Note: the PDK is modified. The flow below ran on ASAP7 with modified .lib files, in which the cells' delays, pin capacitances and power were randomly rescaled. The results are therefore not those of the original ASAP7. The other PDK files (.lef, .gds, wire RC) are unchanged.

$ cat src/rtl/ras_driver_if.sv
// Command stream into the RAS front-end: one decoded instruction/resolution per beat.
interface ras_driver_if #(
  parameter int WIDTH = 32
) ();
  logic             in_valid;
  logic             in_ready;
  logic [2:0]       in_op;
  logic [WIDTH-1:0] in_pc;

  modport master (output in_valid, output in_op, output in_pc, input in_ready);
  modport slave  (input in_valid, input in_op, input in_pc, output in_ready);
endinterface

$ cat src/rtl/ras_driver.sv
// RAS command front-end: accepted op -> registered RAS control next cycle, prediction one cycle later.
// Backpressure: in_ready low during settle, for one cycle after each resolve, and for a BRANCH at the checkpoint limit.
module ras_driver #(
  parameter int WIDTH        = 32,
  parameter int MAX_BRANCHES = 128,
  parameter int ILEN         = 4
) (
  input  logic                                  clk,
  input  logic                                  rst,
  ras_driver_if.slave                           cmd,
  output logic                                  ras_push,
  output logic                                  ras_pop,
  output logic                                  ras_branch,
  output logic                                  ras_close_valid,
  output logic                                  ras_close_invalid,
  output logic [WIDTH-1:0]                      ras_din,
  input  logic [WIDTH-1:0]                      ras_dout,
  input  logic                                  ras_empty,
  output logic                                  pred_valid,
  output logic [WIDTH-1:0]                      pred_addr,
  output logic                                  pred_none,
  output logic [$clog2(MAX_BRANCHES+2)-1:0]     branch_cnt,
  output logic                                  err_resolve
);
  localparam int CW = $clog2(MAX_BRANCHES + 2);
  localparam logic [CW-1:0] LIMIT = CW'(MAX_BRANCHES + 1);

  localparam logic [2:0] OP_CALL   = 3'd1;
  localparam logic [2:0] OP_RET    = 3'd2;
  localparam logic [2:0] OP_CORET  = 3'd3;
  localparam logic [2:0] OP_BRANCH = 3'd4;
  localparam logic [2:0] OP_RESOK  = 3'd5;
  localparam logic [2:0] OP_RESBAD = 3'd6;

  typedef enum logic [1:0] {INIT0, INIT1, RUN, HOLD} state_t;
  state_t state, state_nxt;

  logic ready, accept;
  logic do_push, do_pop, do_branch, do_resok, do_resbad, cnt_zero;

  assign cmd.in_ready = ready;
  assign pred_addr    = ras_dout;
  assign cnt_zero     = (branch_cnt == '0);

  always_ff @(posedge clk or posedge rst) begin
    if (rst) state <= INIT0;
    else     state <= state_nxt;
  end

  always_comb begin
    state_nxt = state;
    ready     = 1'b0;
    accept    = 1'b0;
    case (state)
      INIT0: state_nxt = INIT1;
      INIT1: state_nxt = RUN;
      RUN: begin
        // Only a BRANCH is held back at the limit; other ops keep flowing.
        ready  = !(cmd.in_op == OP_BRANCH && branch_cnt == LIMIT);
        accept = cmd.in_valid && ready;
        if (accept && (cmd.in_op == OP_RESOK || cmd.in_op == OP_RESBAD))
          state_nxt = HOLD;
      end
      HOLD:    state_nxt = RUN;
      default: state_nxt = INIT0;
    endcase
  end

  always_comb begin
    do_push   = accept && (cmd.in_op == OP_CALL || cmd.in_op == OP_CORET);
    do_pop    = accept && (cmd.in_op == OP_RET  || cmd.in_op == OP_CORET);
    do_branch = accept && (cmd.in_op == OP_BRANCH);
    do_resok  = accept && (cmd.in_op == OP_RESOK);
    do_resbad = accept && (cmd.in_op == OP_RESBAD);
  end

  always_ff @(posedge clk or posedge rst) begin
    if (rst) begin
      ras_push          <= 1'b0;
      ras_pop           <= 1'b0;
      ras_branch        <= 1'b0;
      ras_close_valid   <= 1'b0;
      ras_close_invalid <= 1'b0;
      ras_din           <= '0;
      branch_cnt        <= '0;
      err_resolve       <= 1'b0;
      pred_valid        <= 1'b0;
      pred_none         <= 1'b0;
    end else begin
      ras_push          <= do_push;
      ras_pop           <= do_pop;
      ras_branch        <= do_branch;
      ras_close_valid   <= do_resok  && !cnt_zero;
      ras_close_invalid <= do_resbad && !cnt_zero;
      if (do_push) ras_din <= cmd.in_pc + WIDTH'(ILEN);

      if (do_branch)                          branch_cnt <= branch_cnt + CW'(1);
      else if (do_resok && !cnt_zero)         branch_cnt <= branch_cnt - CW'(1);
      else if (do_resbad)                     branch_cnt <= '0;
      if ((do_resok || do_resbad) && cnt_zero) err_resolve <= 1'b1;

      // RAS read data lands one cycle after the pop, alongside pred_valid.
      pred_valid <= ras_pop;
      pred_none  <= ras_pop && ras_empty;
    end
  end
endmodule

$ cat src/flat_wrapper.sv
// flat-port wrapper written by rule: the top's interface ports become plain ports
module ras_driver_flat 
#(
  parameter int WIDTH        = 32,
  parameter int MAX_BRANCHES = 128,
  parameter int ILEN         = 4
)
  (clk, rst, ras_push, ras_pop, ras_branch, ras_close_valid, ras_close_invalid, ras_din, ras_dout, ras_empty, pred_valid, pred_addr, pred_none, branch_cnt, err_resolve, cmd_in_valid, cmd_in_op, cmd_in_pc, cmd_in_ready);
  ras_driver_if #(.WIDTH(WIDTH)) cmd_i ();
  input  logic clk;
  input  logic rst;
  output logic ras_push;
  output logic ras_pop;
  output logic ras_branch;
  output logic ras_close_valid;
  output logic ras_close_invalid;
  output logic [WIDTH-1:0] ras_din;
  input  logic [WIDTH-1:0] ras_dout;
  input  logic ras_empty;
  output logic pred_valid;
  output logic [WIDTH-1:0] pred_addr;
  output logic pred_none;
  output logic [$clog2(MAX_BRANCHES+2)-1:0] branch_cnt;
  output logic err_resolve;
  input wire logic [$bits(cmd_i.in_valid)-1:0] cmd_in_valid;
  input wire logic [$bits(cmd_i.in_op)-1:0] cmd_in_op;
  input wire logic [$bits(cmd_i.in_pc)-1:0] cmd_in_pc;
  output wire logic [$bits(cmd_i.in_ready)-1:0] cmd_in_ready;
  assign cmd_i.in_valid = cmd_in_valid;
  assign cmd_i.in_op = cmd_in_op;
  assign cmd_i.in_pc = cmd_in_pc;
  assign cmd_in_ready = cmd_i.in_ready;
  ras_driver #(.WIDTH(WIDTH), .MAX_BRANCHES(MAX_BRANCHES), .ILEN(ILEN)) u_core (.clk(clk), .rst(rst), .cmd(cmd_i), .ras_push(ras_push), .ras_pop(ras_pop), .ras_branch(ras_branch), .ras_close_valid(ras_close_valid), .ras_close_invalid(ras_close_invalid), .ras_din(ras_din), .ras_dout(ras_dout), .ras_empty(ras_empty), .pred_valid(pred_valid), .pred_addr(pred_addr), .pred_none(pred_none), .branch_cnt(branch_cnt), .err_resolve(err_resolve));
endmodule
$ cat config.mk
export PLATFORM = asap7
export DESIGN_NAME = ras_driver_flat
export DESIGN_NICKNAME = d
export VERILOG_FILES = /design/src/rtl/ras_driver_if.sv /design/src/rtl/ras_driver.sv /design/src/flat_wrapper.sv
export SDC_FILE = /design/constraint.sdc
export NUM_CORES = 1
export LEC_CHECK = 0
export ABC_AREA = 1
export BUFFER_PORTS_ARGS = -buffer_cell BUFx2_ASAP7_75t_R
export CORE_UTILIZATION = 46
export CORNER = TC
export CTS_BUF_LIST = BUFx4_ASAP7_75t_R BUFx8_ASAP7_75t_R
export CTS_CLUSTER_SIZE = 20
export DETAILED_ROUTE_END_ITERATION = 7
export PLACE_DENSITY = 0.75
export RECOVER_POWER = 50
export SKIP_CTS_REPAIR_TIMING = 1
export SLEW_MARGIN = 20
export SYNTH_ARGS = -nofsm -noshare
export SYNTH_HDL_FRONTEND = slang
export SYNTH_SLANG_ARGS = --single-unit
export TC_NLDM_LIB_FILES = /design/modified/asap7sc7p5t_AO_RVT_TT_nldm_211120.lib /design/modified/asap7sc7p5t_INVBUF_RVT_TT_nldm_220122.lib /design/modified/asap7sc7p5t_OA_RVT_TT_nldm_211120.lib /design/modified/asap7sc7p5t_SIMPLE_RVT_TT_nldm_211120.lib /design/modified/asap7sc7p5t_SEQ_RVT_TT_nldm_220123.lib
$ cat constraint.sdc
# times in ps, capacitances in fF
create_clock -name clk -period 950 [get_ports clk]
set_clock_uncertainty 15 [all_clocks]
set_input_delay 95 -clock clk [delete_from_list [all_inputs] [get_ports clk]]
set_output_delay 95 -clock clk [all_outputs]
set_load 1 [all_outputs]
$ cat asap7_excerpts/config.mk
# Some lines of asap7/config.mk
# The design's config.mk overrides what is set with ?=.
export DONT_USE_CELLS          = *x1p*_ASAP7* *xp*_ASAP7*
export DONT_USE_CELLS          += SDF* ICG*
export IO_PLACER_H             ?= M4
export IO_PLACER_V             ?= M5
export PLACE_DENSITY ?= 0.60
export MIN_ROUTING_LAYER       ?= M2
export MIN_CLK_ROUTING_LAYER   ?= M4
export MAX_ROUTING_LAYER       ?= M7
$ cat asap7_excerpts/tech.lef
# Some lines of asap7/lef/asap7_tech_1x_201209.lef
LAYER M1
  TYPE ROUTING ;
  DIRECTION VERTICAL ;
  PITCH 0.036 ;
  WIDTH 0.018 ;
END M1
LAYER M2
  TYPE ROUTING ;
  DIRECTION HORIZONTAL ;
  WIDTH 0.018 ;
  PITCH 0.045 0.036 ;
END M2
LAYER M3
  TYPE ROUTING ;
  DIRECTION VERTICAL ;
  PITCH 0.036 ;
  WIDTH 0.018 ;
END M3
LAYER M4
  TYPE ROUTING ;
  DIRECTION HORIZONTAL ;
  PITCH 0.048 ;
  WIDTH 0.024 ;
END M4
LAYER M5
  TYPE ROUTING ;
  DIRECTION VERTICAL ;
  PITCH 0.048 ;
  WIDTH 0.024 ;
END M5
LAYER M6
  TYPE ROUTING ;
  DIRECTION HORIZONTAL ;
  PITCH 0.064 ;
  WIDTH 0.032 ;
END M6
LAYER M7
  TYPE ROUTING ;
  DIRECTION VERTICAL ;
  PITCH 0.064 ;
  WIDTH 0.032 ;
  TYPE ROUTING ;
  DIRECTION VERTICAL ;
END M7
# Some lines of asap7/lef/asap7sc7p5t_28_R_1x_220121a.lef
SITE asap7sc7p5t
  CLASS CORE ;
  SIZE 0.054 BY 0.270 ;
END asap7sc7p5t
$ cat asap7_excerpts/setRC.tcl
# Some lines of asap7/setRC.tcl
# Resistance in kohm and capacitance in fF, per um of wire. Final timing uses extracted values instead.
set_layer_rc -layer M2 -resistance 4.62311E-02 -capacitance 1.84542E-01
set_layer_rc -layer M3 -resistance 3.63251E-02 -capacitance 1.53955E-01
set_layer_rc -layer M4 -resistance 2.03083E-02 -capacitance 1.89434E-01
set_layer_rc -layer M5 -resistance 1.93005E-02 -capacitance 1.71593E-01
set_layer_rc -layer M6 -resistance 1.18619E-02 -capacitance 1.76146E-01
set_layer_rc -layer M7 -resistance 1.25311E-02 -capacitance 1.47030E-01
set_wire_rc -signal -resistance 3.23151E-02 -capacitance 1.73323E-01
set_wire_rc -clock -resistance 5.13971E-02 -capacitance 1.44549E-01
$ cat asap7_excerpts/modified/cells.lib
/* Modified .lib (not the original ASAP7 values) */
/* Excerpt of the modified library that the flow read. Cells: for some kinds of gate, the type with
   the most instances after synthesis of the first run. Some cells of the worst setup path after
   synthesis of the first run are included. Delay tables are given for some arcs of that path, cut
   to the rows and columns near its slews and loads. The other tables are samples, cut to their
   first index points. Units and nominal conditions, the same in each file, are given once. Other
   cells, attributes and tables are omitted. */
/* /design/modified/asap7sc7p5t_AO_RVT_TT_nldm_211120.lib (modified) */
library (asap7sc7p5t_AO_RVT_TT_nldm_211120) {
  delay_model : table_lookup;
  capacitive_load_unit (1,ff);
  leakage_power_unit : "1pW";
  time_unit : "1ps";
  voltage_unit : "1V";
  nom_voltage : 0.7;
  lu_table_template (delay_template_7x7_x1) {
    variable_1 : input_net_transition;
    variable_2 : total_output_net_capacitance;
  }
  cell (AO21x1_ASAP7_75t_R) {
    area : 0.08748;
    leakage_power () {
      value : 149.24;
    }
    pin (Y) {
      direction : output;
      function : "(A1 * A2) + (B)";
      timing () {
        related_pin : "A1";
        timing_sense : positive_unate;
        timing_type : combinational;
        cell_rise (delay_template_7x7_x1) {
          index_1 ("5, 10, 20");
          index_2 ("0.72, 1.44, 2.88");
          values ( \
            "22.3819, 26.7749, 34.7574", \
            "23.8691, 28.26, 36.2352", \
            "26.6009, 30.9964, 38.9879" \
          );
        }
      }
    }
    pin (A1) {
      direction : input;
      capacitance : 0.505983;
    }
    pin (A2) {
      direction : input;
      capacitance : 0.518718;
    }
    pin (B) {
      direction : input;
      capacitance : 0.519371;
    }
  }
}
/* /design/modified/asap7sc7p5t_INVBUF_RVT_TT_nldm_220122.lib (modified) */
library (asap7sc7p5t_INVBUF_RVT_TT_nldm_211120) {
  lu_table_template (delay_template_7x7_x1) {
    variable_1 : input_net_transition;
    variable_2 : total_output_net_capacitance;
  }
  cell (BUFx2_ASAP7_75t_R) {
    area : 0.0729;
    leakage_power () {
      value : 125.512;
    }
    pin (Y) {
      direction : output;
      function : "A";
      timing () {
        related_pin : "A";
        timing_sense : positive_unate;
        timing_type : combinational;
        cell_rise (delay_template_7x7_x1) {
          index_1 ("5, 10, 20");
          index_2 ("1.44, 2.88, 5.76");
          values ( \
            "17.3105, 20.6996, 26.8069", \
            "19.1276, 22.4455, 28.6647", \
            "22.4298, 25.7702, 31.8505" \
          );
        }
      }
    }
    pin (A) {
      direction : input;
      capacitance : 0.416738;
    }
  }
  cell (INVx1_ASAP7_75t_R) {
    area : 0.04374;
    leakage_power () {
      value : 78.7846;
    }
    pin (Y) {
      direction : output;
      function : "!A";
    }
    pin (A) {
      direction : input;
      capacitance : 0.483544;
    }
  }
  cell (INVx3_ASAP7_75t_R) {
    area : 0.0729;
    pin (Y) {
      direction : output;
      function : "!A";
      timing () {
        related_pin : "A";
        timing_sense : negative_unate;
        timing_type : combinational;
        cell_fall (delay_template_7x7_x1) {
          index_1 ("20, 40, 80");
          index_2 ("1.44, 2.88");
          values ( \
            "10.0633, 13.1854", \
            "13.0819, 17.4265", \
            "16.893, 22.9498" \
          );
        }
      }
    }
    pin (A) {
      direction : input;
      capacitance : 1.37815;
    }
  }
}
/* /design/modified/asap7sc7p5t_OA_RVT_TT_nldm_211120.lib (modified) */
library (asap7sc7p5t_OA_RVT_TT_nldm_211120) {
  lu_table_template (delay_template_7x7_x1) {
    variable_1 : input_net_transition;
    variable_2 : total_output_net_capacitance;
  }
  cell (OAI21x1_ASAP7_75t_R) {
    area : 0.11664;
    leakage_power () {
      value : 114.87;
    }
    pin (Y) {
      direction : output;
      function : "(!A1 * !A2) + (!B)";
      timing () {
        related_pin : "A2";
        timing_sense : negative_unate;
        timing_type : combinational;
        cell_rise (delay_template_7x7_x1) {
          index_1 ("5, 10, 20, 40");
          index_2 ("0.72, 1.44");
          values ( \
            "12.9153, 16.4604", \
            "14.6136, 18.1686", \
            "17.6979, 21.5109", \
            "22.2136, 26.7649" \
          );
        }
      }
    }
    pin (A1) {
      direction : input;
      capacitance : 0.94554;
    }
    pin (A2) {
      direction : input;
      capacitance : 0.809622;
    }
    pin (B) {
      direction : input;
      capacitance : 1.06309;
    }
  }
}
/* /design/modified/asap7sc7p5t_SIMPLE_RVT_TT_nldm_211120.lib (modified) */
library (asap7sc7p5t_SIMPLE_RVT_TT_nldm_211120) {
  lu_table_template (delay_template_7x7_x1) {
    variable_1 : input_net_transition;
    variable_2 : total_output_net_capacitance;
  }
  power_lut_template (power_template_7x7_x1) {
    variable_1 : input_transition_time;
    variable_2 : total_output_net_capacitance;
  }
  cell (AND3x1_ASAP7_75t_R) {
    area : 0.08748;
    leakage_power () {
      value : 168.269;
    }
    pin (Y) {
      direction : output;
      function : "(A * B * C)";
      timing () {
        related_pin : "A";
        timing_sense : positive_unate;
        timing_type : combinational;
        cell_rise (delay_template_7x7_x1) {
          index_1 ("5, 10");
          index_2 ("0.72, 1.44");
          values ( \
            "26.5029, 31.0796", \
            "28.0708, 32.7047" \
          );
        }
      }
    }
    pin (A) {
      direction : input;
      capacitance : 0.566165;
    }
    pin (B) {
      direction : input;
      capacitance : 0.530894;
    }
    pin (C) {
      direction : input;
      capacitance : 0.530198;
    }
  }
  cell (NAND2x1_ASAP7_75t_R) {
    area : 0.08748;
    leakage_power () {
      value : 82.112;
    }
    pin (Y) {
      direction : output;
      function : "(!A) + (!B)";
    }
    pin (A) {
      direction : input;
      capacitance : 0.901067;
    }
    pin (B) {
      direction : input;
      capacitance : 0.901201;
    }
  }
  cell (NAND2x2_ASAP7_75t_R) {
    area : 0.1458;
    pin (Y) {
      direction : output;
      function : "(!A) + (!B)";
      timing () {
        related_pin : "B";
        timing_sense : negative_unate;
        timing_type : combinational;
        cell_rise (delay_template_7x7_x1) {
          index_1 ("20, 40");
          index_2 ("2.88, 5.76");
          values ( \
            "31.3007, 42.1826", \
            "41.8958, 55.6519" \
          );
        }
      }
    }
    pin (A) {
      direction : input;
      capacitance : 1.74907;
    }
    pin (B) {
      direction : input;
      capacitance : 1.85596;
    }
  }
  cell (NOR2x1_ASAP7_75t_R) {
    area : 0.08748;
    leakage_power () {
      value : 89.4485;
    }
    pin (Y) {
      direction : output;
      function : "(!A * !B)";
      internal_power () {
        related_pin : "B";
        rise_power (power_template_7x7_x1) {
          index_1 ("5, 10");
          index_2 ("0.72, 1.44, 2.88");
          values ( \
            "0.14141, 0.144182, 0.146173", \
            "0.136927, 0.141191, 0.142374" \
          );
        }
      }
    }
    pin (A) {
      direction : input;
      capacitance : 0.991346;
    }
    pin (B) {
      direction : input;
      capacitance : 1.00701;
    }
  }
  cell (NOR3x2_ASAP7_75t_R) {
    area : 0.2916;
    pin (Y) {
      direction : output;
      function : "(!A * !B * !C)";
      timing () {
        related_pin : "A";
        timing_sense : negative_unate;
        timing_type : combinational;
        cell_rise (delay_template_7x7_x1) {
          index_1 ("20, 40");
          index_2 ("2.88, 5.76");
          values ( \
            "16.7221, 22.5964", \
            "20.843, 28.2476" \
          );
        }
        cell_fall (delay_template_7x7_x1) {
          index_1 ("20, 40");
          index_2 ("1.44, 2.88, 5.76, 11.52");
          values ( \
            "13.3679, 16.4312, 21.3697, 31.0792", \
            "17.2915, 21.3755, 27.9257, 37.9333" \
          );
        }
      }
    }
    pin (A) {
      direction : input;
      capacitance : 2.63622;
    }
    pin (B) {
      direction : input;
      capacitance : 2.5781;
    }
    pin (C) {
      direction : input;
      capacitance : 2.37826;
    }
  }
  cell (OR3x1_ASAP7_75t_R) {
    area : 0.08748;
    leakage_power () {
      value : 162.998;
    }
    pin (Y) {
      direction : output;
      function : "(A) + (B) + (C)";
    }
    pin (A) {
      direction : input;
      capacitance : 0.579679;
    }
    pin (B) {
      direction : input;
      capacitance : 0.542001;
    }
    pin (C) {
      direction : input;
      capacitance : 0.542281;
    }
  }
  cell (OR4x2_ASAP7_75t_R) {
    area : 0.11664;
    pin (Y) {
      direction : output;
      function : "(A) + (B) + (C) + (D)";
      timing () {
        related_pin : "C";
        timing_sense : positive_unate;
        timing_type : combinational;
        cell_fall (delay_template_7x7_x1) {
          index_1 ("20, 40");
          index_2 ("1.44, 2.88, 5.76");
          values ( \
            "51.6747, 56.7515, 64.7664", \
            "55.8293, 60.9109, 68.9067" \
          );
        }
      }
    }
    pin (A) {
      direction : input;
      capacitance : 0.582367;
    }
    pin (B) {
      direction : input;
      capacitance : 0.540545;
    }
    pin (C) {
      direction : input;
      capacitance : 0.537358;
    }
    pin (D) {
      direction : input;
      capacitance : 0.554423;
    }
  }
  cell (TIEHIx1_ASAP7_75t_R) {
    area : 0.04374;
    leakage_power () {
      value : 1.21003;
    }
    pin (H) {
      direction : output;
      function : "1";
    }
  }
  cell (XOR2x2_ASAP7_75t_R) {
    area : 0.16038;
    leakage_power () {
      value : 201.008;
    }
    pin (Y) {
      direction : output;
      function : "(A * !B) + (!A * B)";
      timing () {
        related_pin : "A";
        timing_sense : positive_unate;
        timing_type : combinational;
        when : "!B";
        cell_rise (delay_template_7x7_x1) {
          index_1 ("5, 10, 20");
          index_2 ("1.44, 2.88");
          values ( \
            "27.1009, 31.697", \
            "28.5201, 33.1131", \
            "31.1516, 35.7232" \
          );
        }
      }
      internal_power () {
        related_pin : "B";
        when : "!A";
        rise_power (power_template_7x7_x1) {
          index_1 ("5, 10");
          index_2 ("1.44, 2.88");
          values ( \
            "0.10101, 0.104169", \
            "0.0995806, 0.102914" \
          );
        }
      }
    }
    pin (A) {
      direction : input;
      capacitance : 0.911629;
    }
    pin (B) {
      direction : input;
      capacitance : 0.962311;
    }
  }
}
/* /design/modified/asap7sc7p5t_SEQ_RVT_TT_nldm_220123.lib (modified) */
library (asap7sc7p5t_SEQ_RVT_TT_nldm_220123) {
  lu_table_template (delay_template_7x7) {
    variable_1 : input_net_transition;
    variable_2 : total_output_net_capacitance;
  }
  power_lut_template (passive_power_template_7x1) {
    variable_1 : input_transition_time;
  }
  cell (DFFASRHQNx1_ASAP7_75t_R) {
    area : 0.37908;
    leakage_power () {
      value : 305.868;
    }
    pin (QN) {
      direction : output;
      function : "IQN";
      timing () {
        related_pin : "CLK";
        timing_sense : non_unate;
        timing_type : rising_edge;
        cell_rise (delay_template_7x7) {
          index_1 ("5, 10, 20");
          index_2 ("1.44, 2.88, 5.76");
          values ( \
            "88.662, 102.053, 124.201", \
            "91.3671, 104.767, 126.916", \
            "96.6622, 110.047, 132.189" \
          );
        }
      }
    }
    pin (CLK) {
      direction : input;
      capacitance : 0.356432;
      internal_power () {
        when : "(!D * !RESETN * !SETN * !QN)";
        rise_power (passive_power_template_7x1) {
          index_1 ("5, 10, 20");
          values ( \
            "0.133507, 0.132054, 0.129614" \
          );
        }
      }
    }
    pin (D) {
      direction : input;
      capacitance : 0.432493;
    }
    pin (RESETN) {
      direction : input;
      capacitance : 0.569638;
    }
    pin (SETN) {
      direction : input;
      capacitance : 0.831176;
    }
    ff (IQN,IQNN) {
      clear : "!SETN";
      clocked_on : "CLK";
      next_state : "!D";
      preset : "!RESETN";
    }
  }
}
(results with the modified .lib)
# Cells and area after synthesis of the first run, for the excerpt's cell types
[synth_cells_by_type]
columns = ["cell_type", "n", "total_area_um2"]
rows = [
  ["INVx1", 83, 3.630],
  ["NOR2x1", 65, 5.686],
  ["DFFASRHQNx1", 50, 18.954],
  ["BUFx2", 40, 2.916],
  ["AO21x1", 33, 2.887],
  ["AND3x1", 27, 2.362],
  ["XOR2x2", 24, 3.849],
  ["OAI21x1", 18, 2.100],
  ["NAND2x1", 12, 1.050],
  ["OR3x1", 7, 0.612],
  ["INVx3", 4, 0.292],
  ["NOR3x2", 2, 0.583],
  ["NAND2x2", 2, 0.292],
  ["OR4x2", 1, 0.117],
  ["TIEHIx1", 1, 0.044],
  ["other types (17)", 65, 7.377],
  ["all cells", 434, 52.750],
]

# Slew, load and delay along the worst setup path after synthesis of the first run
# No wires, ideal clock.
[synth_launch]
kind = "register to register"
launch_clock_arrival_ps = 0.0
[synth_path_arcs]
columns = ["cell_type", "pins", "edge_in_out", "in_slew_ps", "fanout", "output_load_fF", "cell_delay_ps"]
rows = [
  ["DFFASRHQNx1", "CLK->QN", "rise->rise", 0.0, 4, 3.87, 106.9],
  ["INVx3", "A->Y", "rise->fall", 74.6, 4, 2.57, 21.0],
  ["OR4x2", "C->Y", "fall->fall", 24.5, 3, 4.93, 63.4],
  ["NOR3x2", "A->Y", "fall->rise", 32.1, 2, 3.64, 21.0],
  ["NOR3x2", "A->Y", "rise->fall", 28.9, 5, 4.93, 22.6],
  ["NAND2x2", "B->Y", "fall->rise", 33.6, 7, 5.04, 48.2],
  ["INVx3", "A->Y", "rise->fall", 57.2, 1, 1.91, 16.4],
  ["NOR2x2", "A->Y", "fall->rise", 18.8, 6, 5.70, 21.9],
  ["INVx3", "A->Y", "rise->fall", 30.9, 2, 1.62, 12.2],
  ["OAI21x1", "A2->Y", "fall->rise", 12.9, 1, 0.43, 14.1],
]
[synth_path_end]
arrival_time_ps = 347.6
required_time_ps = 895.2
setup_slack_ps = 547.5

(results with the modified .lib)
==> results.py, run 1 <==
metrics = {
    "floorplanning": {
        "rows": 39,
        "core_um2": 112,
        "initial_core_util_pct": 47.1,
        "die-area_um2": 161,
        "die_x_um": 12.7,
        "die_height_um": 12.7,
        "ios": 152,
    },
    "worst_setup_path": {
        "endpoint": "u_core.ras_din[5]",
        "worst-path-stages": 7,
        "worst_ep_arrival_time_ps": 601,
        "worst_path_largest_cell_delay_ps": 146,
        "crit_type": "reg2reg",
        "path_buf_inv": 2,
        "cpMaxStageDelayCell": "INVx1",
        "r2r-start": "u_core.state[0]",
        "path_cells": "INVx1, NOR2x1, AND3x1, AND2x2, INVx1, OR3x1, OAI21x1",
        "path_delay_family": "simple AND/OR/NAND/NOR gates",
        "r2r_setup_slack_ps": 360,
        "crit_fanout": 40,
        "worstSetupEndpointType": "flop",
        "r2r_end": "u_core.ras_din[5]",
        "path_common_cell": "INVx1",
        "cp-startpoint": "u_core.state[0]",
        "rr_worst_depth": 7,
        "required_ps": 960,
        "cp-start-kind": "flop",
    },
    "detailed_routing": {
        "wl_m4_um": 102,
        "drt_iter0_drc": 70,
        "m3_wirelength_um": 447,
        "finalWirelength_um": 984,
        "num_vias": 3626,
        "wl_m2_um": 362,
        "wl_per_cell_um": 1.61,
        "vias_per_cell": 5.92,
        "drt_pre_antenna_iters": 3,
        "final_antenna_net_count": 0,
        "drc": 0,
    },
    "pwr": {
        "total_power_mw": 0.127,
        "p_leak_nw": 45.2,
        "p_per_area_mw_per_mm2": 2080,
        "ir_drop_v": 0.000745,
    },
    "timing": {
        "rsz0062_at_grt": "false",
        "post-route-period-util_pct": 62.2,
        "fin_crit_ps": 590,
        "hold_violations": 0,
        "max_freq_mhz": 1690,
        "worstMarginPinSlew_ps": 407,
        "fin_ws_ps": 360,
        "slew_violations": 51,
        "finalSetupViolCount": 0,
        "maxSlewHeadroom_pct": -27.3,
        "fin_setup_tns_ps": 0,
    },
    "synthesis": {
        "synth-seq-cells": 50,
        "synth.most_common_cell": "INVx1",
        "synthFlopType": "DFFASRHQNx1",
        "ys_seq_area_share_pct": 35.9,
        "postSynthCellCount": 434,
        "synth_top_area_share_pct": 35.9,
        "netlist_area_um2": 52.8,
        "synth_top_cell_by_area": "DFFASRHQNx1",
        "ys_async_sr_fraction_pct": 100,
        "syn_area_per_cell_um2": 0.122,
        "synth_commonest_cells": "INVx1, NOR2x1, DFFASRHQNx1, BUFx2, AO21x1",
        "yosys_warnings": 1,
        "synth_area_leaders": "DFFASRHQNx1, NOR2x1, XOR2x2",
        "synth_cell_types": 32,
    },
    "placed_design": {
        "numPortBuffers": 87,
        "gp_congestion": 0.550,
        "postPlaceCellArea_um2": 60.1,
        "hpwl_um": 807,
        "pre_cts_ws_ps": 349,
    },
    "min_path": {
        "min_path_type": "in2reg",
    },
    "clock_network": {
        "insertion_delay_ps": 57,
        "cts_tree": "done",
        "cts.sinks": 50,
        "h-tree-depth": 2,
        "root_buffer": "BUFx4",
        "cts_inserted_buffers": 5,
        "clk_path_buf_depth": 2,
        "clkTransAtPathRegs_ps": 25,
    },
    "layout": {
        "seq_area_um2": 19.0,
        "num_antenna_cells": 0,
        "multi_input_area_um2": 25.6,
        "area_growth_pct": 15.5,
        "drive_above_1_share_pct": 30.3,
        "fillers": 652,
        "final_area_um2": 60.9,
        "finalNetCount": 604,
    },
    "global_routing": {
        "first_global_vias": 3601,
        "grt_overflow": 0,
        "grt_use_total_pct": 7.65,
        "grt_max_degree": 51,
        "grt_pass1_wl_um": 1640,
    },
    "job": {
        "maxCapViolCount": 0,
    },
    "status": {
        "violations": "max-slew violations",
        "status": "finished with violations",
    },
}
-- cell families (layout without fill, tap and decap cells) --
logic type | after synthesis | in the layout | share of synthesized area (%)
compound gates | 67 | 67 | 12.9
simple gates | 147 | 147 | 27.5
xor+xnor | 27 | 27 | 8.21
other cells | 1 | 50 | 0.0829
buf+inv | 142 | 193 | 15.5
flops | 50 | 50 | 35.9
-- final cells by class --
cell class | instances | area share [%]
timing repair buffer | 87 | 10.4
tie | 50 | 3.59
clock inverter | 1 | 0.0957
multi-input combinational | 241 | 42.0
inverter | 98 | 7.73
sequential | 50 | 31.1
clock buffer | 7 | 1.29
tap | 78 | 3.73
-- metrics by stage --
step,cells,hold slack (ps),utilization (%)
2_1_floorplan,483,64.7,-
3_3_place_gp,604,63.3,53.6
3_5_place_dp,604,63.2,53.6
4_1_cts,612,35.0,54.4
5_1_grt,612,33.6,54.4
6_report,612,36.3,54.4
-- worst min path at each step --
stage          cells past startpoint            from                end  slack, ps
2_1_floorplan                      1  u_core.ras_pop  u_core.pred_valid         65
3_3_place_gp                       1  u_core.ras_pop  u_core.pred_valid         63
3_5_place_dp                       1  u_core.ras_pop  u_core.pred_valid         63
4_1_cts                            2       ras_empty   u_core.pred_none         35
5_1_grt                            2       ras_empty   u_core.pred_none         34
6_report                           2       ras_empty   u_core.pred_none         36
-- where the power goes --
part | total [mW] | internal, mW | switching, mW
Clock | 0.0249 | 0.00869 | 0.0162
Combinational | 0.0593 | 0.0247 | 0.0345
Sequential | 0.0427 | 0.0325 | 0.0102
-- metal layers --
| layer | vias up | share of wire (%) | track usage [%] |
|---|---|---|---|
| M6 | 0 | 0.10 | 0.230 |
| M5 | 12 | 7.1 | 3.30 |
| M7 | - | 0 | 0 |
| M2 | 1863 | 37 | 16.8 |
| M4 | 101 | 10 | 3.22 |
| M3 | 215 | 45 | 14.4 |
| M1 | 1435 | - | - |
-- placed cells by master (no fill, tap or decap), drive strengths merged --
cell type,instances
NAND2,14
AND3,27
INV,99
AOI22,1
OAI21,18
AND2,11
AO21,34
NOR3,13
OA21,6
OR4,6
XOR2,24
OR2,1
DFFASRHQN,50
TIEHI,50
BUF,94
NOR2,66
AND4,2
XNOR2,3
AOI21,8
OR3,7
-- state kept, by name (all words and copies together) (netlist names) --
signal and flops:
u_core.branch_cnt 8, u_core.err_resolve 1, u_core.pred_none 1, u_core.pred_valid 1, u_core.ras_branch 1, u_core.ras_close_invalid 1, u_core.ras_close_valid 1, u_core.ras_din 32
u_core.ras_pop 1, u_core.ras_push 1, u_core.state 2
-- worst register-to-register path, stage delays in order (launching register included) --
cell and delay (ps):
DFFASRHQNx1 106, INVx1 20, NOR2x1 15, AND3x1 59
AND2x2 114, INVx1 151, OR3x1 66, OAI21x1 12
Power figures use the tool's default switching activity.
==> inputs of run 2 (changes only) <==
Settings changed: PLACE_DENSITY 0.75 to 0.78.
Clock period 950 ps to 540 ps, I/O delays scaled along.
(results with the modified .lib)
==> results.py, run 2 (same netlist as run 1, synthesis figures left out) <==
metrics = {
    "clock_network": {
        "insertion_delay_ps": 56,
        "h-tree-depth": 2,
        "clk_path_buf_depth": 2,
        "clkTransAtPathRegs_ps": 25,
        "cts_tree": "done",
        "root_buffer": "BUFx4",
        "cts.sinks": 50,
        "cts_inserted_buffers": 5,
    },
    "timing": {
        "maxSlewHeadroom_pct": -30.2,
        "fin_setup_tns_ps": 0,
        "finalSetupViolCount": 0,
        "worstMarginPinSlew_ps": 417,
        "post-route-period-util_pct": 83.4,
        "fin_ws_ps": 89.7,
        "max_freq_mhz": 2220,
        "hold_violations": 0,
        "fin_crit_ps": 450,
        "slew_violations": 51,
        "rsz0062_at_grt": "false",
    },
    "floorplanning": {
        "die_height_um": 12.7,
        "initial_core_util_pct": 47.1,
        "rows": 39,
        "core_um2": 112,
        "die-area_um2": 161,
        "die_x_um": 12.7,
        "ios": 152,
    },
    "global_routing": {
        "grt_use_total_pct": 7.46,
        "grt_max_degree": 51,
        "m3_usage_pct": 15.1,
        "m2_usage_pct": 15.8,
        "grt_pass1_wl_um": 1600,
        "grt-busiest-layer": "M2",
        "first_global_vias": 3556,
        "grtUsagem4_pct": 2.78,
        "grt_overflow": 0,
    },
    "worst_setup_path": {
        "cp-start-kind": "flop",
        "worstSetupEndpointType": "flop",
        "crit_fanout": 7,
        "worst_ep_arrival_time_ps": 461,
        "r2r_setup_slack_ps": 90,
        "required_ps": 551,
        "crit_type": "reg2reg",
    },
    "layout": {
        "top_register": "u_core.ras_din",
        "area_growth_pct": 16.2,
        "utilization_pct": 54.7,
        "reg_top3": "u_core.ras_din x32, u_core.branch_cnt x8, u_core.state x2",
        "seq_area_um2": 19.0,
        "num_antenna_cells": 0,
        "finalNetCount": 609,
        "drive_above_1_share_pct": 31.0,
        "layout_commonest_cell": "BUFx2",
        "final_area_um2": 61.3,
        "multi_input_area_um2": 25.6,
        "largest_reg_flops": 32,
        "fillers": 636,
        "final_cell_mix": "BUFx2, INVx1, NOR2x1",
    },
    "status": {
        "status": "finished with violations",
        "violations": "max-slew violations",
    },
    "detailed_routing": {
        "drt_pre_antenna_iters": 2,
        "final_antenna_net_count": 0,
        "num_vias": 3690,
        "finalWirelength_um": 1010,
        "m3_wirelength_um": 484,
        "wl_m2_um": 370,
        "drc": 0,
        "vias_per_cell": 5.98,
        "wl_m4_um": 88,
        "drt_iter0_drc": 84,
        "wl_per_cell_um": 1.63,
    },
    "placed_design": {
        "pre_cts_ws_ps": 97.6,
        "numPortBuffers": 87,
        "postPlaceCellArea_um2": 60.3,
        "hpwl_um": 795,
        "gp_congestion": 0.578,
    },
    "pwr": {
        "p_per_area_mw_per_mm2": 3660,
        "p_leak_nw": 45.7,
        "ir_drop_v": 0.00125,
    },
    "min_path": {
        "min_path_type": "in2reg",
    },
    "job": {
        "maxCapViolCount": 0,
    },
}
-- run 2: cell types whose count changed in the layout (fill, tap and decap cells not counted) --
cell,delta
BUFx3,+2
BUFx2,+3
-- run 2: worst paths after layout --
path	cells after the start	startpoint	endpoint
max	9	u_core.branch_cnt[5]	u_core.branch_cnt[2]
min	3	cmd_in_pc[26]	u_core.ras_din[27]
max reg2reg	9	u_core.branch_cnt[5]	u_core.branch_cnt[2]
min reg2reg	1	u_core.ras_pop	u_core.pred_valid
max in group asynchronous	2	rst	u_core.ras_din[28]
min in group asynchronous	2	rst	u_core.ras_push
-- run 2: worst max-delay path: stages (launching register included) --
cell and delay, ps:
DFFASRHQNx1 145, INVx8 17, OR4x2 64, NOR3x2 22, NOR3x2 25, NAND2x2 56
INVx3 18, NOR2x2 24, INVx3 14, OAI21x1 16
-- run 2: cell type report --
class                           instances  share of cell area, %
Timing Repair Buffer                   92                   11.0
Inverter                               98                   7.68
Clock buffer                            7                   1.28
Sequential cell                        50                   30.9
Clock inverter                          1                 0.0951
Multi-Input combinational cell        241                   41.8
Tie cell                               50                   3.57
Tap cell                               78                   3.71
-- run 2: where the power goes --
part	leakage [nW]	internal, mW	switching, mW
combinational	35.8	0.0437	0.0613
sequential	8.97	0.0571	0.0184
clock	0.957	0.0153	0.0288
-- run 2: stage by stage --
stage	hold WS, ps	power (mW)	std cells
after floorplan	38.9	0.159	483
after global placement	61.4	0.180	606
after detailed placement	61.6	0.182	606
after CTS	-6.11	0.226	614
after global routing	1.42	0.237	617
final	3.12	0.225	617
-- run 2: metal layers --
layer	vias to the layer above	part of all wire (%)
M1	1446	-
M2	1941	37
M3	195	48
M4	98	8.7
M5	10	6.3
M6	0	0.099
M7	-	0
==> inputs of run 3 (changes only) <==
Settings changed: ABC_AREA 1 to 0, PLACE_DENSITY 0.78 to 0.79.
Clock period 540 ps to 390 ps, I/O delays scaled along.
(results with the modified .lib)
==> results.py, run 3 <==
metrics = {
    "status": {
        "status": "finished with violations",
        "violations": "max-slew violations",
    },
    "synthesis": {
        "synth_cell_types": 39,
        "synth_top_cell_by_area": "DFFASRHQNx1",
        "synth-seq-cells": 50,
        "synth_area_leaders": "DFFASRHQNx1, OA21x2, BUFx2",
        "netlist_area_um2": 49.1,
        "synth_commonest_cells": "INVx1, DFFASRHQNx1, BUFx2, OA21x2, NAND2x1",
        "ys_async_sr_fraction_pct": 100,
        "postSynthCellCount": 364,
        "ys_seq_area_share_pct": 38.6,
        "yosys_warnings": 1,
        "synth.most_common_cell": "INVx1",
        "synth_top_area_share_pct": 38.6,
        "syn_area_per_cell_um2": 0.135,
        "synthFlopType": "DFFASRHQNx1",
    },
    "layout": {
        "area_growth_pct": 20.6,
        "fin_cells": 564,
        "final_area_um2": 59.3,
        "drive_above_1_share_pct": 43.7,
        "seq_area_um2": 19.0,
        "reg_top3": "u_core.ras_din x32, u_core.branch_cnt x8, u_core.state x2",
        "fillers": 560,
        "final_cell_mix": "BUFx2, INVx1, DFFASRHQNx1, TIEHIx1, OA21x2",
        "utilization_pct": 57.8,
        "layout_commonest_cell": "BUFx2",
        "largest_reg_flops": 32,
        "multi_input_area_um2": 23.2,
        "finalNetCount": 561,
        "top_register": "u_core.ras_din",
        "num_antenna_cells": 0,
    },
    "detailed_routing": {
        "drt_iter0_drc": 107,
        "finalWirelength_um": 982,
        "drt_pre_antenna_iters": 3,
        "m3_wirelength_um": 459,
        "wl_m4_um": 128,
        "vias_per_cell": 6.28,
        "wl_per_cell_um": 1.74,
        "final_antenna_net_count": 0,
        "drc": 0,
        "num_vias": 3544,
        "wl_m2_um": 329,
    },
    "clock_network": {
        "clkTransAtPathRegs_ps": 24,
        "cts_inserted_buffers": 5,
        "clk_path_buf_depth": 2,
        "cts_tree": "done",
        "cts.sinks": 50,
        "insertion_delay_ps": 55,
        "h-tree-depth": 2,
        "root_buffer": "BUFx4",
    },
    "worst_setup_path": {
        "path_buf_inv": 2,
        "crit_fanout": 3,
        "r2r_setup_slack_ps": 6,
        "required_ps": 336,
        "worstSetupEndpointType": "output pin",
        "cp-start-kind": "flop",
        "crit_type": "reg2out",
        "worst_path_largest_cell_delay_ps": 106,
        "path_delay_family": "simple AND/OR/NAND/NOR gates",
        "cpMaxStageDelayCell": "DFFASRHQNx1",
        "worst_ep_arrival_time_ps": 334,
        "path_cells": "AND5x2, BUFx3, NAND3x1, AND3x1, BUFx2",
    },
    "job": {
        "maxCapViolCount": 0,
    },
    "pwr": {
        "p_leak_nw": 45.2,
        "p_per_area_mw_per_mm2": 5830,
        "ir_drop_v": 0.00181,
        "total_power_mw": 0.345,
    },
    "placed_design": {
        "numPortBuffers": 87,
        "pre_cts_ws_ps": 10.1,
        "dpl.cell_count": 541,
        "hpwl_um": 757,
        "postPlaceCellArea_um2": 57.3,
        "gp_congestion": 0.534,
    },
    "timing": {
        "max_freq_mhz": 2580,
        "post-route-period-util_pct": 99.4,
        "fin_setup_tns_ps": 0,
        "fin_ws_ps": 2.22,
        "rsz0062_at_grt": "true",
        "worstMarginPinSlew_ps": 423,
        "fin_crit_ps": 388,
        "maxSlewHeadroom_pct": -32.1,
        "finalSetupViolCount": 0,
        "hold_slack_ps": 2.23,
        "slew_violations": 51,
        "hold_violations": 0,
    },
    "floorplanning": {
        "die-area_um2": 152,
        "die_x_um": 12.3,
        "ios": 152,
        "die_height_um": 12.3,
        "rows": 37,
        "core_um2": 102,
        "initial_core_util_pct": 47.9,
    },
    "min_path": {
        "min_path_type": "in2reg",
    },
    "global_routing": {
        "grt_pass1_wl_um": 1570,
        "grt_max_degree": 51,
        "grt_overflow": 0,
        "grt_use_total_pct": 7.75,
        "first_global_vias": 3404,
    },
}
==> run 3: cell count changes after synthesis, moves of 4 or more <==
cell	before	now
INVx1	83	57
AND4x1	2	13
AO21x1	33	2
XOR2x2	24	13
OA21x2	6	37
AND5x1	0	4
NAND2x1	12	26
XOR2x1	0	5
INVx2	8	2
AO221x1	0	4
NOR3x1	11	0
OAI21x1	18	6
NOR2x1	65	5
==> run 3: final timing paths <==
check	startpoint	endpoint	depth (start not counted)
max reg2reg	u_core.branch_cnt[3]	u_core.branch_cnt[2]	7
min reg2reg	u_core.ras_pop	u_core.pred_valid	1
min	cmd_in_pc[22]	u_core.ras_din[22]	3
max in group asynchronous	rst	u_core.ras_din[10]	3
min in group asynchronous	rst	u_core.err_resolve	3
max	u_core.branch_cnt[3]	cmd_in_ready	5
==> run 3: cells by family after synthesis <==
family	Yosys count	share of synthesized area, %
XOR/XNOR	24	7.98
other	1	0.0890
AND/OR/NAND/NOR	105	21.5
flip-flops	50	38.6
AO/OA/AOI/OAI	72	17.8
buffers and inverters	112	14.0
==> run 3: tightest hold or removal path: stages <==
cell	delay (ps)
BUFx2	19
XOR2x1	11
OA21x2	29
==> run 3: final cells by class <==
cell class / instances / share of cell area (%)
clock buffer: 6 / 1.03
clock inverter: 1 / 0.148
inverter: 60 / 4.58
multi-input combinational: 201 / 39.2
sequential: 50 / 32.0
tap: 74 / 3.64
tie: 50 / 3.69
timing repair buffer: 122 / 15.7
==> run 3: metal layers <==
metal	global-route usage (%)	part of all wire, %	up-vias
M3	14.9	47	215
M5	2.98	6.1	22
M1	-	-	1359
M7	0	0	-
M2	16.8	34	1864
M6	0.458	0.31	0
M4	3.17	13	84
==> run 3: power breakdown <==
part | internal (mW) | leakage [nW] | switching (mW) | total, mW
clock network | 0.0168 | 0.817 | 0.0387 | 0.0554
registers | 0.0858 | 9.48 | 0.0161 | 0.102
logic | 0.0828 | 34.9 | 0.105 | 0.188
